[src/rtl/riscv_ctrl_pkg.sv]
// Shared ISA constants for the multi-cycle core: opcodes, control FSM state
// encodings and PC-select codes.
package riscv_ctrl_pkg;

  localparam logic [6:0] OP_LOAD   = 7'b0000011;
  localparam logic [6:0] OP_STORE  = 7'b0100011;
  localparam logic [6:0] OP_BRANCH = 7'b1100011;
  localparam logic [6:0] OP_JAL    = 7'b1101111;
  localparam logic [6:0] OP_JALR   = 7'b1100111;
  localparam logic [6:0] OP_OP     = 7'b0110011;

  typedef enum logic [2:0] {
    CTRL_RESET   = 3'd0,
    CTRL_FETCH   = 3'd1,
    CTRL_DECODE  = 3'd2,
    CTRL_EXECUTE = 3'd3,
    CTRL_MEM     = 3'd4,
    CTRL_WB      = 3'd5,
    CTRL_TRAP    = 3'd6
  } ctrl_state_e;

  localparam logic [1:0] PCSEL_NEXT   = 2'd0;
  localparam logic [1:0] PCSEL_TARGET = 2'd1;
  localparam logic [1:0] PCSEL_TRAP   = 2'd2;

endpackage

[src/rtl/riscv_ctrl.sv]
// Multi-cycle control FSM: fetch / decode / execute / mem / writeback / trap
// sequencing, PC update control and retired-instruction counter.
module riscv_ctrl
  import riscv_ctrl_pkg::*;
#(
  parameter int XLEN = 32
) (
  input  logic            clk,
  input  logic            rst,
  input  logic [6:0]      opcode,
  input  logic            id_exception,
  input  logic            branch_taken,
  output logic            imem_req,
  input  logic            imem_ack,
  output logic            dmem_req,
  output logic            dmem_we,
  input  logic            dmem_ack,
  output logic            ir_we,
  output logic            id_en,
  output logic            ex_en,
  output logic            rf_we,
  output logic            pc_we,
  output logic [1:0]      pc_sel,
  output logic            trap,
  output logic [XLEN-1:0] instret
);

  ctrl_state_e     state_q, state_d;
  logic [XLEN-1:0] instret_q, instret_d;
  logic            retire;

  logic is_load, is_store, is_branch, is_jump;
  assign is_load   = (opcode == OP_LOAD);
  assign is_store  = (opcode == OP_STORE);
  assign is_branch = (opcode == OP_BRANCH);
  assign is_jump   = (opcode == OP_JAL) || (opcode == OP_JALR);

  always_ff @(posedge clk or posedge rst) begin
    if (rst) begin
      state_q   <= CTRL_RESET;
      instret_q <= '0;
    end else begin
      state_q   <= state_d;
      instret_q <= instret_d;
    end
  end

  always_comb begin
    state_d = state_q;
    case (state_q)
      CTRL_RESET:   state_d = CTRL_FETCH;
      CTRL_FETCH:   if (imem_ack) state_d = CTRL_DECODE;
      CTRL_DECODE:  state_d = CTRL_EXECUTE;
      CTRL_EXECUTE: begin
        if (id_exception)            state_d = CTRL_TRAP;
        else if (is_load || is_store) state_d = CTRL_MEM;
        else                          state_d = CTRL_WB;
      end
      CTRL_MEM:     if (dmem_ack) state_d = is_store ? CTRL_FETCH : CTRL_WB;
      CTRL_WB:      state_d = CTRL_FETCH;
      CTRL_TRAP:    state_d = CTRL_FETCH;
      default:      state_d = CTRL_RESET;
    endcase
  end

  always_comb begin
    imem_req = 1'b0;
    dmem_req = 1'b0;
    dmem_we  = 1'b0;
    ir_we    = 1'b0;
    id_en    = 1'b0;
    ex_en    = 1'b0;
    rf_we    = 1'b0;
    pc_we    = 1'b0;
    pc_sel   = PCSEL_NEXT;
    trap     = 1'b0;
    retire   = 1'b0;
    case (state_q)
      CTRL_FETCH: begin
        imem_req = 1'b1;
        ir_we    = imem_ack;
      end
      CTRL_DECODE:  id_en = 1'b1;
      CTRL_EXECUTE: ex_en = 1'b1;
      CTRL_MEM: begin
        dmem_req = 1'b1;
        dmem_we  = is_store;
        // Stores retire straight out of MEM; they have nothing to write back.
        if (dmem_ack && is_store) begin
          pc_we  = 1'b1;
          retire = 1'b1;
        end
      end
      CTRL_WB: begin
        rf_we  = !(is_branch || is_store);
        pc_we  = 1'b1;
        pc_sel = (is_jump || (is_branch && branch_taken)) ? PCSEL_TARGET : PCSEL_NEXT;
        retire = 1'b1;
      end
      CTRL_TRAP: begin
        pc_we  = 1'b1;
        pc_sel = PCSEL_TRAP;
        trap   = 1'b1;
      end
      default: ;
    endcase
  end

  assign instret_d = retire ? instret_q + {{(XLEN-1){1'b0}}, 1'b1} : instret_q;
  assign instret   = instret_q;

endmodule

[config.mk]
export PLATFORM = asap7
export DESIGN_NAME = riscv_ctrl
export DESIGN_NICKNAME = d
export VERILOG_FILES = /design/src/rtl/riscv_ctrl_pkg.sv /design/src/rtl/riscv_ctrl.sv
export SDC_FILE = /design/constraint.sdc
export NUM_CORES = 1
export LEC_CHECK = 0
export ABC_AREA = 1
export BUFFER_PORTS_ARGS = -buffer_cell BUFx2_ASAP7_75t_R
export CORE_MARGIN = 1.2
export CORE_UTILIZATION = 38
export CORNER = BC
export DETAILED_ROUTE_END_ITERATION = 7
export PLACE_DENSITY_LB_ADDON = 0.1
export SYNTH_ARGS = -nofsm -noshare
export SYNTH_HDL_FRONTEND = slang
export SYNTH_SLANG_ARGS = --single-unit
[constraint.sdc]
# times in ps, capacitances in fF
create_clock -name clk -period 271 [get_ports clk]
set_clock_uncertainty 20 [all_clocks]
set_input_delay 54.2 -clock clk [delete_from_list [all_inputs] [get_ports clk]]
set_output_delay 54.2 -clock clk [all_outputs]
set_load 5 [all_outputs]
**Word-level counts from Yosys, hierarchy flattened**

Cells that the tools add are included.

- Reductions and logical operators: 11
- Equal/unequal tests: 13
- $add $sub $neg: 1
- Muxes and demuxes: 19

Operators by type and width:

| operator | count |
|---|---|
| $add A32 B1 Y32 const B | 1 |
| $eq A7 B7 Y1 const B | 3 |
| $pmux W3 S5 | 1 |
| $mux W1 | 11 |
| $eq A3 B3 Y1 const B | 3 |
| $mux W3 | 3 |
| $eq A7 B2 Y1 const B | 1 |
| $eq A7 B6 Y1 const B | 1 |
| $eq A3 B2 Y1 const B | 2 |
| $logic_or A1 B1 Y1 | 4 |
| $ne A2 B2 Y1 const B | 2 |
| $pmux W1 S2 | 2 |
| $pmux W2 S2 | 1 |
| $eq A3 B1 Y1 const B | 1 |
| $logic_not A3 Y1 | 1 |
| $reduce_or A3 Y1 | 1 |
| $logic_and A1 B1 Y1 | 2 |
| $mux W2 | 1 |
| $reduce_and A2 Y1 | 1 |
| $reduce_or A2 Y1 | 1 |
| $logic_not A1 Y1 | 1 |

- Register bits: 35
- Input port bits: 13
- Output and inout port bits: 43
- Logic and storage cells: 46

**Logic depth before layout (Yosys ltp)**

Gate-level depths: netlist (run 1).

- Word-level depth: 5
- Mapped depth: 9
- Mapped depth without buffers: 8

**Least setup slack after synthesis (run 1)**

No wires, ideal clock.

- Kind: register to output
- Start point: reg state_q[2]
- End point: out pc_we
- Slack: 16.8 ps
- Path buffers: 3
- Required time: 196.8 ps
- Arrival: 180.0 ps
- Cell stages (with the launch flop): 9
- Path through: DFFASRHQNx1 -> INVx2 -> AND3x1 -> BUFx3 -> NAND2x2 -> OAI21x1 -> BUFx6f -> BUFx6f -> OR2x2

- Word-level cells in the longest chain between the ends: 3
- Elaborated cells between the ends (all ways): 5
- Those cells by class: 3 x eq/ne; 1 x mux; 1 x reduce/logical

RTL lines:

| what | RTL line | source |
|---|---|---|
| start, declared | riscv_ctrl.sv:28 | `ctrl_state_e state_q, state_d;` |
| start signal, assigned | riscv_ctrl.sv:43 | `state_q <= state_d;` |
| $eq A3 B3 Y1 | riscv_ctrl.sv:78 | `case (state_q)` |
| $reduce_or A2 Y1 (no line) | -- |  |
| $pmux W1 S2 (*) | riscv_ctrl.sv:78 |  |
| end, declared | riscv_ctrl.sv:22 | `output logic pc_we,` |

Every way passes the cells marked *; elsewhere a longest branch is shown, timed or not.

**Final worst setup path (run 1)**

- Start point: reg state_q[1]
- End point: out pc_we

Same word-level chain as after synthesis.

==> flow_summary.yaml, run 1 <==
cts:
  cts-htree-levels: 2
  cts_tree: "built"
  clkTransAtPathRegs_ps: 24
  cts.sinks: 35
  cts-root-buf: "BUFx2"
  cts-buffers-inserted: 5
  clock_latency_ps: 38
  ctsHoldBuffers: 0
  clock_path_buffers: 2
global_route:
  grt_overflow_total: 0
  grt_max_degree: 38
  grt_pass1_wl_um: 1163
  grt.total_usage_pct: 5.806
  grt_pass1_vias: 2561
sta:
  holdWs_ps: 16.31
  fin_crit_sh_pct: 96.00
  rsz0062_at_grt: "no"
  fmax_ghz: 3.844
  finalHoldViolations: 0
  worstMarginPinSlew_ps: 82.91
  setup_viol: 0
  tns_ps: 0
  maxSlewHeadroom_pct: 74.09
  fin_ws_ps: 10.83
  period_needed_ps: 260.2
  slew_violations: 0
critical_path:
  crit_path_cell_trace: "INVx2 > NOR2x1 > NAND2x1 > OAI21x1 > OR2x2 > BUFx2"
  slowest_stage: "DFFASRHQNx1"
  end_kind: "output pin"
  setup.worst_path.start_class: "flop"
  path_max_fanout: 4
  max_stage_delay_ps: 53
  arrival_ps: 186
  required_ps: 197
  crit_type: "flop to output pin"
place:
  pre_cts_ws_ps: 22.50
  dp_hpwl_um: 563.4
  portBuffers: 55
  gp_congestion: 0.5303
floorplan:
  fp-row-count: 36
  fp.dieH_um: 12.46
  die_area_um2: 155.3
  die_w_um: 12.46
  floorplan.initialDensity_pct: 39.62
  ioPinCount: 56
  fp.coreArea_um2: 97.10
synthesis:
  yosysSeqAreaShare_pct: 34.48
  ys.warnings.count: 1
  syn_inst: 308
  synth_cell_type_count: 24
  syn_area_per_cell_um2: 0.1249
  ys_ff_latch: 35
  syn_area_um2: 38.48
route:
  first_pass_iters: 2
  first_iter_violations: 55
  routed_wl_um: 694
  ant_nets: 0
  viasPerCell: 5.275
  detail_route.wl_per_cell_um: 1.458
  num_vias: 2511
  drc: 0
power:
  vdd_drop_max_uv: 5347
  power_w: 0.001293
  powerDensity_mw_per_mm2: 27540
  p_leak_nw: 29.35
layout:
  area_growth_pct: 22.01
  drive_gt1_share_pct: 26.73
  diodes: 0
  utilization_pct: 48.35
  fin_nets: 417
outcome:
  status: "completed"
min_path:
  hold_path.class: "input port to flop"
flow_run:
  drv_cap: 0
stage by stage:
stage | std cells | cell area, um^2
final | 476 | 46.95
after global routing | 476 | 46.95
after global placement | 464 | 45.72
after floorplan | 342 | 39.96
after CTS | 474 | 46.77
after detailed placement | 464 | 45.72
sequential cells by signal, indices dropped and copies added (netlist names):
signal	count
instret	32
state_q	3
path summary, 6_finish.rpt:
path / slack, ps / cells after the start / endpoint / start
worst max register to register: 36 / 7 / instret[31] / instret[1]
worst min-delay path: 16 / 4 / state_q[0] / opcode[0]
max in group asynchronous: 189 / 3 / instret[18] / rst
worst min register to register: 26 / 1 / instret[30] / instret[30]
worst max-delay path: 11 / 6 / pc_we / state_q[1]
min in group asynchronous: 18 / 3 / instret[3] / rst
per-layer routing:
| layer | share of wire (%) | up-vias | GRT usage (%) | wire length, um |
|---|---|---|---|---|
| M7 | 0 | - | 0 | 0 |
| M6 | 0 | 0 | 0 | 0 |
| M5 | 5.5 | 0 | 1.908 | 38 |
| M4 | 8.5 | 35 | 2.711 | 59 |
| M3 | 49 | 94 | 12.00 | 339 |
| M2 | 37 | 1348 | 11.75 | 257 |
| M1 | - | 1034 | - | - |
logic make-up (layout without fill, tap and decap cells):
family | after synthesis | count (layout) | synth area share (%)
buf+inv | 63 | 125 | 8.678
other cells | 1 | 35 | 0.1137
simple gates | 163 | 163 | 39.52
xor+xnor | 28 | 28 | 12.05
flops | 35 | 35 | 34.48
compound gates | 18 | 18 | 5.153
synthesized netlist by cell type, drive strengths merged:
| master | n | area [um^2] |
|---|---|---|
| OR4 | 1 | 0.1021 |
| XOR2 | 28 | 4.636 |
| TIEHI | 1 | 0.04374 |
| OA211 | 1 | 0.1166 |
| OR2 | 2 | 0.1750 |
| AND2 | 3 | 0.2624 |
| INV | 56 | 2.464 |
| NAND2 | 78 | 7.465 |
| AND3 | 10 | 0.8748 |
| NAND3 | 2 | 0.3208 |
| DFFASRHQN | 35 | 13.27 |
| NOR2 | 66 | 5.890 |
| BUF | 7 | 0.8748 |
| AND5 | 1 | 0.1166 |
| OAI21 | 7 | 0.8165 |
| AOI21 | 6 | 0.6998 |
| AO21 | 4 | 0.3499 |
cells in the final DEF (no fill, tap or decap):
cell type and count:
BUFx24 1, DFFASRHQNx1 35, NAND2x1 67, NOR2x2 2, INVx2 2, AND5x1 1, AND3x1 10, TIEHIx1 35
BUFx12 1, OR4x1 1, XOR2x2 18, AOI21x1 6, NAND2x2 11, AND2x2 3, NOR2x1 64, INVx1 54
OAI21x1 7, BUFx8 1, XOR2x1 10, OR2x2 2, NAND3x1 2, BUFx3 6, AO21x1 4, BUFx2 60
OA211x2 1
power by group:
part | total (W) | switching (W) | internal, W
clock | 0.000132 | 0.0000652 | 0.0000664
sequential | 0.000376 | 0.0000988 | 0.000277
combinational | 0.000785 | 0.000482 | 0.000303
layout make-up:
| class | count | area, um^2 |
|---|---|---|
| repair buffers | 62 | 4.972 |
| flip-flops and latches | 35 | 13.27 |
| well taps | 72 | 2.100 |
| tie cells | 35 | 1.531 |
| inverters | 56 | 2.479 |
| clock buffers | 7 | 0.7727 |
| fillers | 585 | 50.16 |
| multi-input cells | 209 | 21.83 |
worst max-delay path: cells and delay by family, from the launching register on:
kind | cells | cell delay, ps
AOI/OAI and AO/OA | 1 | 12
buffers and inverters | 2 | 33
DFF | 1 | 53
and+or+nand+nor | 3 | 48
timing repair:
item                       in CTS  in global routing
gates resized for setup         1                  0
setup buffers                   3                  2
pin swaps                       1                  0
setup endpoints to repair       1                  1
Power figures use the tool's default switching activity.
==> inputs of run 2 (changes only) <==
CTS_CLUSTER_SIZE = 12   (was default)
clock period = 282 ps   (was 271 ps; I/O delays follow)
==> flow_summary.yaml, run 2 (synthesized netlist as in run 1, its figures left out) <==
layout:
  diodes: 0
  stdcell_area_um2: 46.32
  mostFrequentLayoutCells: "67 x NAND2x1, 64 x NOR2x1, 60 x BUFx2"
  finalNonFillerCells: 475
  area_growth_pct: 20.39
  fin_nets: 415
  drive_gt1_share_pct: 26.80
  layout_commonest_cell: "NAND2x1"
  largest_reg_flops: 32
  fillers: 600
min_path:
  hold_path.class: "input port to flop"
sta:
  rsz0062_at_grt: "no"
  finalHoldViolations: 0
  period_needed_ps: 271.4
  fmax_ghz: 3.684
  tns_ps: 0
  fin_crit_sh_pct: 96.25
  holdWs_ps: 15.93
  maxSlewHeadroom_pct: 74.31
  slew_violations: 0
  worstMarginPinSlew_ps: 82.21
  setup_viol: 0
route:
  detail_route.wl_per_cell_um: 1.451
  dr_wl_m4_um: 51
  ant_nets: 0
  routed_wl_um: 689
  viasPerCell: 5.278
  m2_length_um: 277
  route.m3.wl_um: 321
  num_vias: 2507
  first_iter_violations: 30
  first_pass_iters: 2
  drc: 0
floorplan:
  fp-row-count: 36
  fp.coreArea_um2: 97.10
  die_w_um: 12.46
  die_area_um2: 155.3
  ioPinCount: 56
  fp.dieH_um: 12.46
  floorplan.initialDensity_pct: 39.62
critical_path:
  arrival_ps: 195
  slowest_stage: "DFFASRHQNx1"
  rrSetupSlack_ps: 45
  crit_type: "flop to output pin"
  required_ps: 206
  crit_family: "flip-flops"
  end_kind: "output pin"
  path_buf_inv: 2
  setup.worst_path.start_class: "flop"
  crit_path_cell_trace: "INVx2 > AND3x2 > NAND2x2 > OAI21x1 > OR2x2 > BUFx2"
  max_stage_delay_ps: 57
  path_max_fanout: 4
place:
  portBuffers: 55
  place_inst: 466
  dp_hpwl_um: 561.4
  placed_cell_area_um2: 45.61
  gp_congestion: 0.5384
power:
  powerDensity_mw_per_mm2: 25930
  seq_power_share_pct: 30.2
  p_sw_share_pct: 52.11
  p_leak_nw: 28.56
  switchingPower_w: 0.0006258
  power.share.clock_pct: 8.5
  internal_power_w: 0.0005750
  vdd_drop_max_uv: 5125
  power_frac_comb_pct: 61.3
cts:
  ctsHoldBuffers: 0
  cts-root-buf: "BUFx2"
  clkTransAtPathRegs_ps: 27
  cts_tree: "built"
  cts.sinks: 35
  clock_path_buffers: 2
  cts-htree-levels: 2
  clock_latency_ps: 40
  cts-buffers-inserted: 5
global_route:
  grt_pass1_wl_um: 1166
  grt_max_degree: 36
  grt.total_usage_pct: 5.789
  grt_pass1_vias: 2572
  grt_overflow_total: 0
outcome:
  status: "completed"
flow_run:
  drv_cap: 0
==> run 2: cell types whose count changed in the layout (fill, tap and decap cells not counted), sizes merged <==
| cell | change |
|---|---|
| BUF | -4 |
| INV | +3 |
==> run 2: cell type report <==
class	instances	area, um^2	area share [%]
Clock buffer	5	0.3645	0.7869
Clock inverter	3	0.2333	0.5036
Inverter	56	2.479	5.351
Multi-Input combinational cell	209	21.84	47.15
Sequential cell	35	13.27	28.64
Tap cell	72	2.100	4.533
Tie cell	35	1.531	3.305
Timing Repair Buffer	60	4.505	9.726
==> run 2: worst paths after layout <==
path / endpoint / depth (start not counted) / from
min reg2reg: instret[30] / 1 / instret[30]
max in group asynchronous: instret[18] / 3 / rst
max: pc_we / 6 / state_q[2]
min in group asynchronous: instret[3] / 3 / rst
max reg2reg: instret[0] / 7 / state_q[2]
min: state_q[0] / 4 / opcode[0]
==> run 2: worst reg2reg max path: cells and delay by family, from the launching register on <==
kind / cells / stage delay [ps]
flip-flops: 1 / 57
buffers and inverters: 3 / 83
AND/OR/NAND/NOR: 2 / 38
XOR/XNOR: 1 / 15
AO/OA/AOI/OAI: 1 / 13
==> run 2: power by group through the flow <==
stage / sequential [W] / combinational, W / clock [W]
2_1_floorplan: 0.000358 / 0.000634 / 0
3_3_place_gp: 0.000370 / 0.000738 / 0
3_5_place_dp: 0.000370 / 0.000739 / 0
4_1_cts: 0.000364 / 0.000741 / 0.000105
5_1_grt: 0.000370 / 0.000774 / 0.000110
6_report: 0.000363 / 0.000736 / 0.000102
==> run 2: metrics by stage <==
step / utilization (%) / setup slack, ps / total power [W]
global placement: 46.97 / 33.40 / 0.001108
floorplan: - / 25.59 / 0.0009922
detailed placement: 46.97 / 29.48 / 0.001109
CTS: 47.58 / 2.790 / 0.001210
finish: 47.70 / 10.57 / 0.001201
global route: 47.70 / 2.691 / 0.001254
==> run 2: repair_timing <==
| item | in CTS | in global routing |
|---|---|---|
| endpoints found under the setup margin | 0 | 1 |
| resized for setup | 0 | 2 |
| setup buffers | 0 | 1 |
==> run 2: layer usage <==
metal  track usage (%)  up-vias  share of wire [%]
M1                   -     1032                  -
M2               12.36     1354                 40
M3               11.32       87                 47
M4               2.581       34                7.4
M5               2.177        0                5.4
M6                   0        0                  0
M7                   0        -                  0
==> inputs of run 3 (changes only) <==
BUFFER_PORTS_ARGS = -buffer_cell BUFx4_ASAP7_75t_R   (was -buffer_cell BUFx2_ASAP7_75t_R)
GPL_ROUTABILITY_DRIVEN = 1   (was default)
GPL_TIMING_DRIVEN = 0   (was default)
==> flow_summary.yaml, run 3 (synthesized netlist as in run 1, its figures left out) <==
outcome:
  status: "completed"
sta:
  worstMarginPinSlew_ps: 218.7
  finalHoldViolations: 0
  period_needed_ps: 268.2
  setup_viol: 0
  fin_crit_sh_pct: 95.12
  slew_violations: 0
  maxSlewHeadroom_pct: 31.67
  rsz0062_at_grt: "no"
  fmax_ghz: 3.728
critical_path:
  crit_path_cell_trace: "BUFx3 > AND3x4 > NAND2x2 > OAI21x1 > OR2x2 > BUFx4"
  max_stage_delay_ps: 50
  path_buf_inv: 2
  r2r_cells: 9
  arrival_ps: 192
  cp.depth: 6
  r2r_end: "instret[5]"
  setup.worst_path.start_class: "flop"
  slowest_stage: "DFFASRHQNx1"
  required_ps: 206
  cp-startpoint: "state_q[1]"
  path_max_fanout: 4
  crit_type: "flop to output pin"
  crit_family: "simple AND/OR/NAND/NOR gates"
  r2r_start: "state_q[1]"
  rrSetupSlack_ps: 27
  end_kind: "output pin"
global_route:
  grt_pass1_vias: 2615
  grt_pass1_wl_um: 1195
  grt.total_usage_pct: 6.049
  grt_overflow_total: 0
  grt_max_degree: 36
layout:
  multiInputGateArea_um2: 21.94
  utilization_pct: 50.11
  largest_reg_flops: 32
  seq_area_um2: 13.27
  diodes: 0
  layout_commonest_cell: "NAND2x1"
  mostFrequentLayoutCells: "67 x NAND2x1, 64 x NOR2x1, 55 x BUFx4"
  stdcell_area_um2: 48.65
  fillers: 538
  finalNonFillerCells: 479
  area_growth_pct: 26.45
  fin_nets: 419
  drive_gt1_share_pct: 27.52
min_path:
  hold_path.class: "input port to flop"
  holdPathStages: 4
  holdPathEnd: "state_q[0]"
  min_from: "opcode[0]"
cts:
  ctsHoldBuffers: 0
  cts-root-buf: "BUFx2"
  cts-htree-levels: 2
  clock_path_buffers: 2
  cts.sinks: 35
  cts-buffers-inserted: 5
  clkTransAtPathRegs_ps: 24
  clock_latency_ps: 38
  cts_tree: "built"
route:
  ant_nets: 0
  first_iter_violations: 34
  drc: 0
  viasPerCell: 5.363
  routed_wl_um: 715
  first_pass_iters: 2
  detail_route.wl_per_cell_um: 1.493
  num_vias: 2569
place:
  dp_hpwl_um: 581.3
  place_inst: 469
  placed_cell_area_um2: 47.68
  portBuffers: 55
  gp_congestion: 0.5496
floorplan:
  die_w_um: 12.46
  fp.coreArea_um2: 97.10
  fp-row-count: 36
  ioPinCount: 56
  floorplan.initialDensity_pct: 39.62
  die_area_um2: 155.3
  fp.dieH_um: 12.46
power:
  vdd_drop_max_uv: 5393
  powerDensity_mw_per_mm2: 26460
  p_leak_nw: 32.40
flow_run:
  drv_cap: 0
## run 3: worst max path at each step
stage	slack [ps]	to
global placement	-14	pc_we
floorplan	26	pc_we
detailed placement	-14	pc_we
CTS	1	pc_we
global route	4	pc_we
finish	14	pc_we
## run 3: worst reg2reg max path, stage by stage (launching register included)
cell	delay [ps]
DFFASRHQNx1	50
BUFx3	19
AND3x4	22
NAND2x2	12
OAI21x1	11
BUFx3	27
BUFx3	29
BUFx12f	23
NAND2x2	14
XOR2x1	16
## run 3: routing by layer
layer | up-vias | part of all wire, % | global-route usage [%] | wire length (um)
M1 | 1037 | - | - | -
M2 | 1401 | 40 | 13.13 | 285
M3 | 97 | 48 | 12.02 | 340
M4 | 34 | 7.3 | 2.477 | 52
M5 | 0 | 5.2 | 1.989 | 37
M6 | 0 | 0 | 0 | 0
M7 | - | 0 | 0 | 0
## run 3: cell type report
type | instances | area share [%]
Buffer | 4 | 1.019
Clock buffer | 8 | 1.618
Inverter | 56 | 5.094
Multi-Input combinational cell | 209 | 45.10
Sequential cell | 35 | 27.27
Tap cell | 72 | 4.315
Tie cell | 35 | 3.147
Timing Repair Buffer | 60 | 12.44
## run 3: timing repair
| action | 4_1_cts | 5_1_grt |
|---|---|---|
| setup buffers | 4 | 1 |
| pin swaps | 0 | 2 |
| setup endpoints to repair | 1 | 1 |
| resized for setup | 2 | 1 |
## run 3: where the power goes
group	switching [W]	total, W	internal [W]
clock network	0.0000617	0.000122	0.0000601
logic	0.000469	0.000804	0.000335
registers	0.0000941	0.000361	0.000267
## run 3: stage by stage
stage                     setup WS [ps]  hold slack, ps  total power, W  TNS (ps)
after floorplan                   25.59           23.00       0.0009922         0
after global placement           -13.53           24.82        0.001169    -13.53
after detailed placement         -13.67           24.88        0.001171    -13.67
after CTS                         1.168           21.07        0.001299         0
after global routing              3.621           21.21        0.001341         0
final                             13.76           22.14        0.001287         0
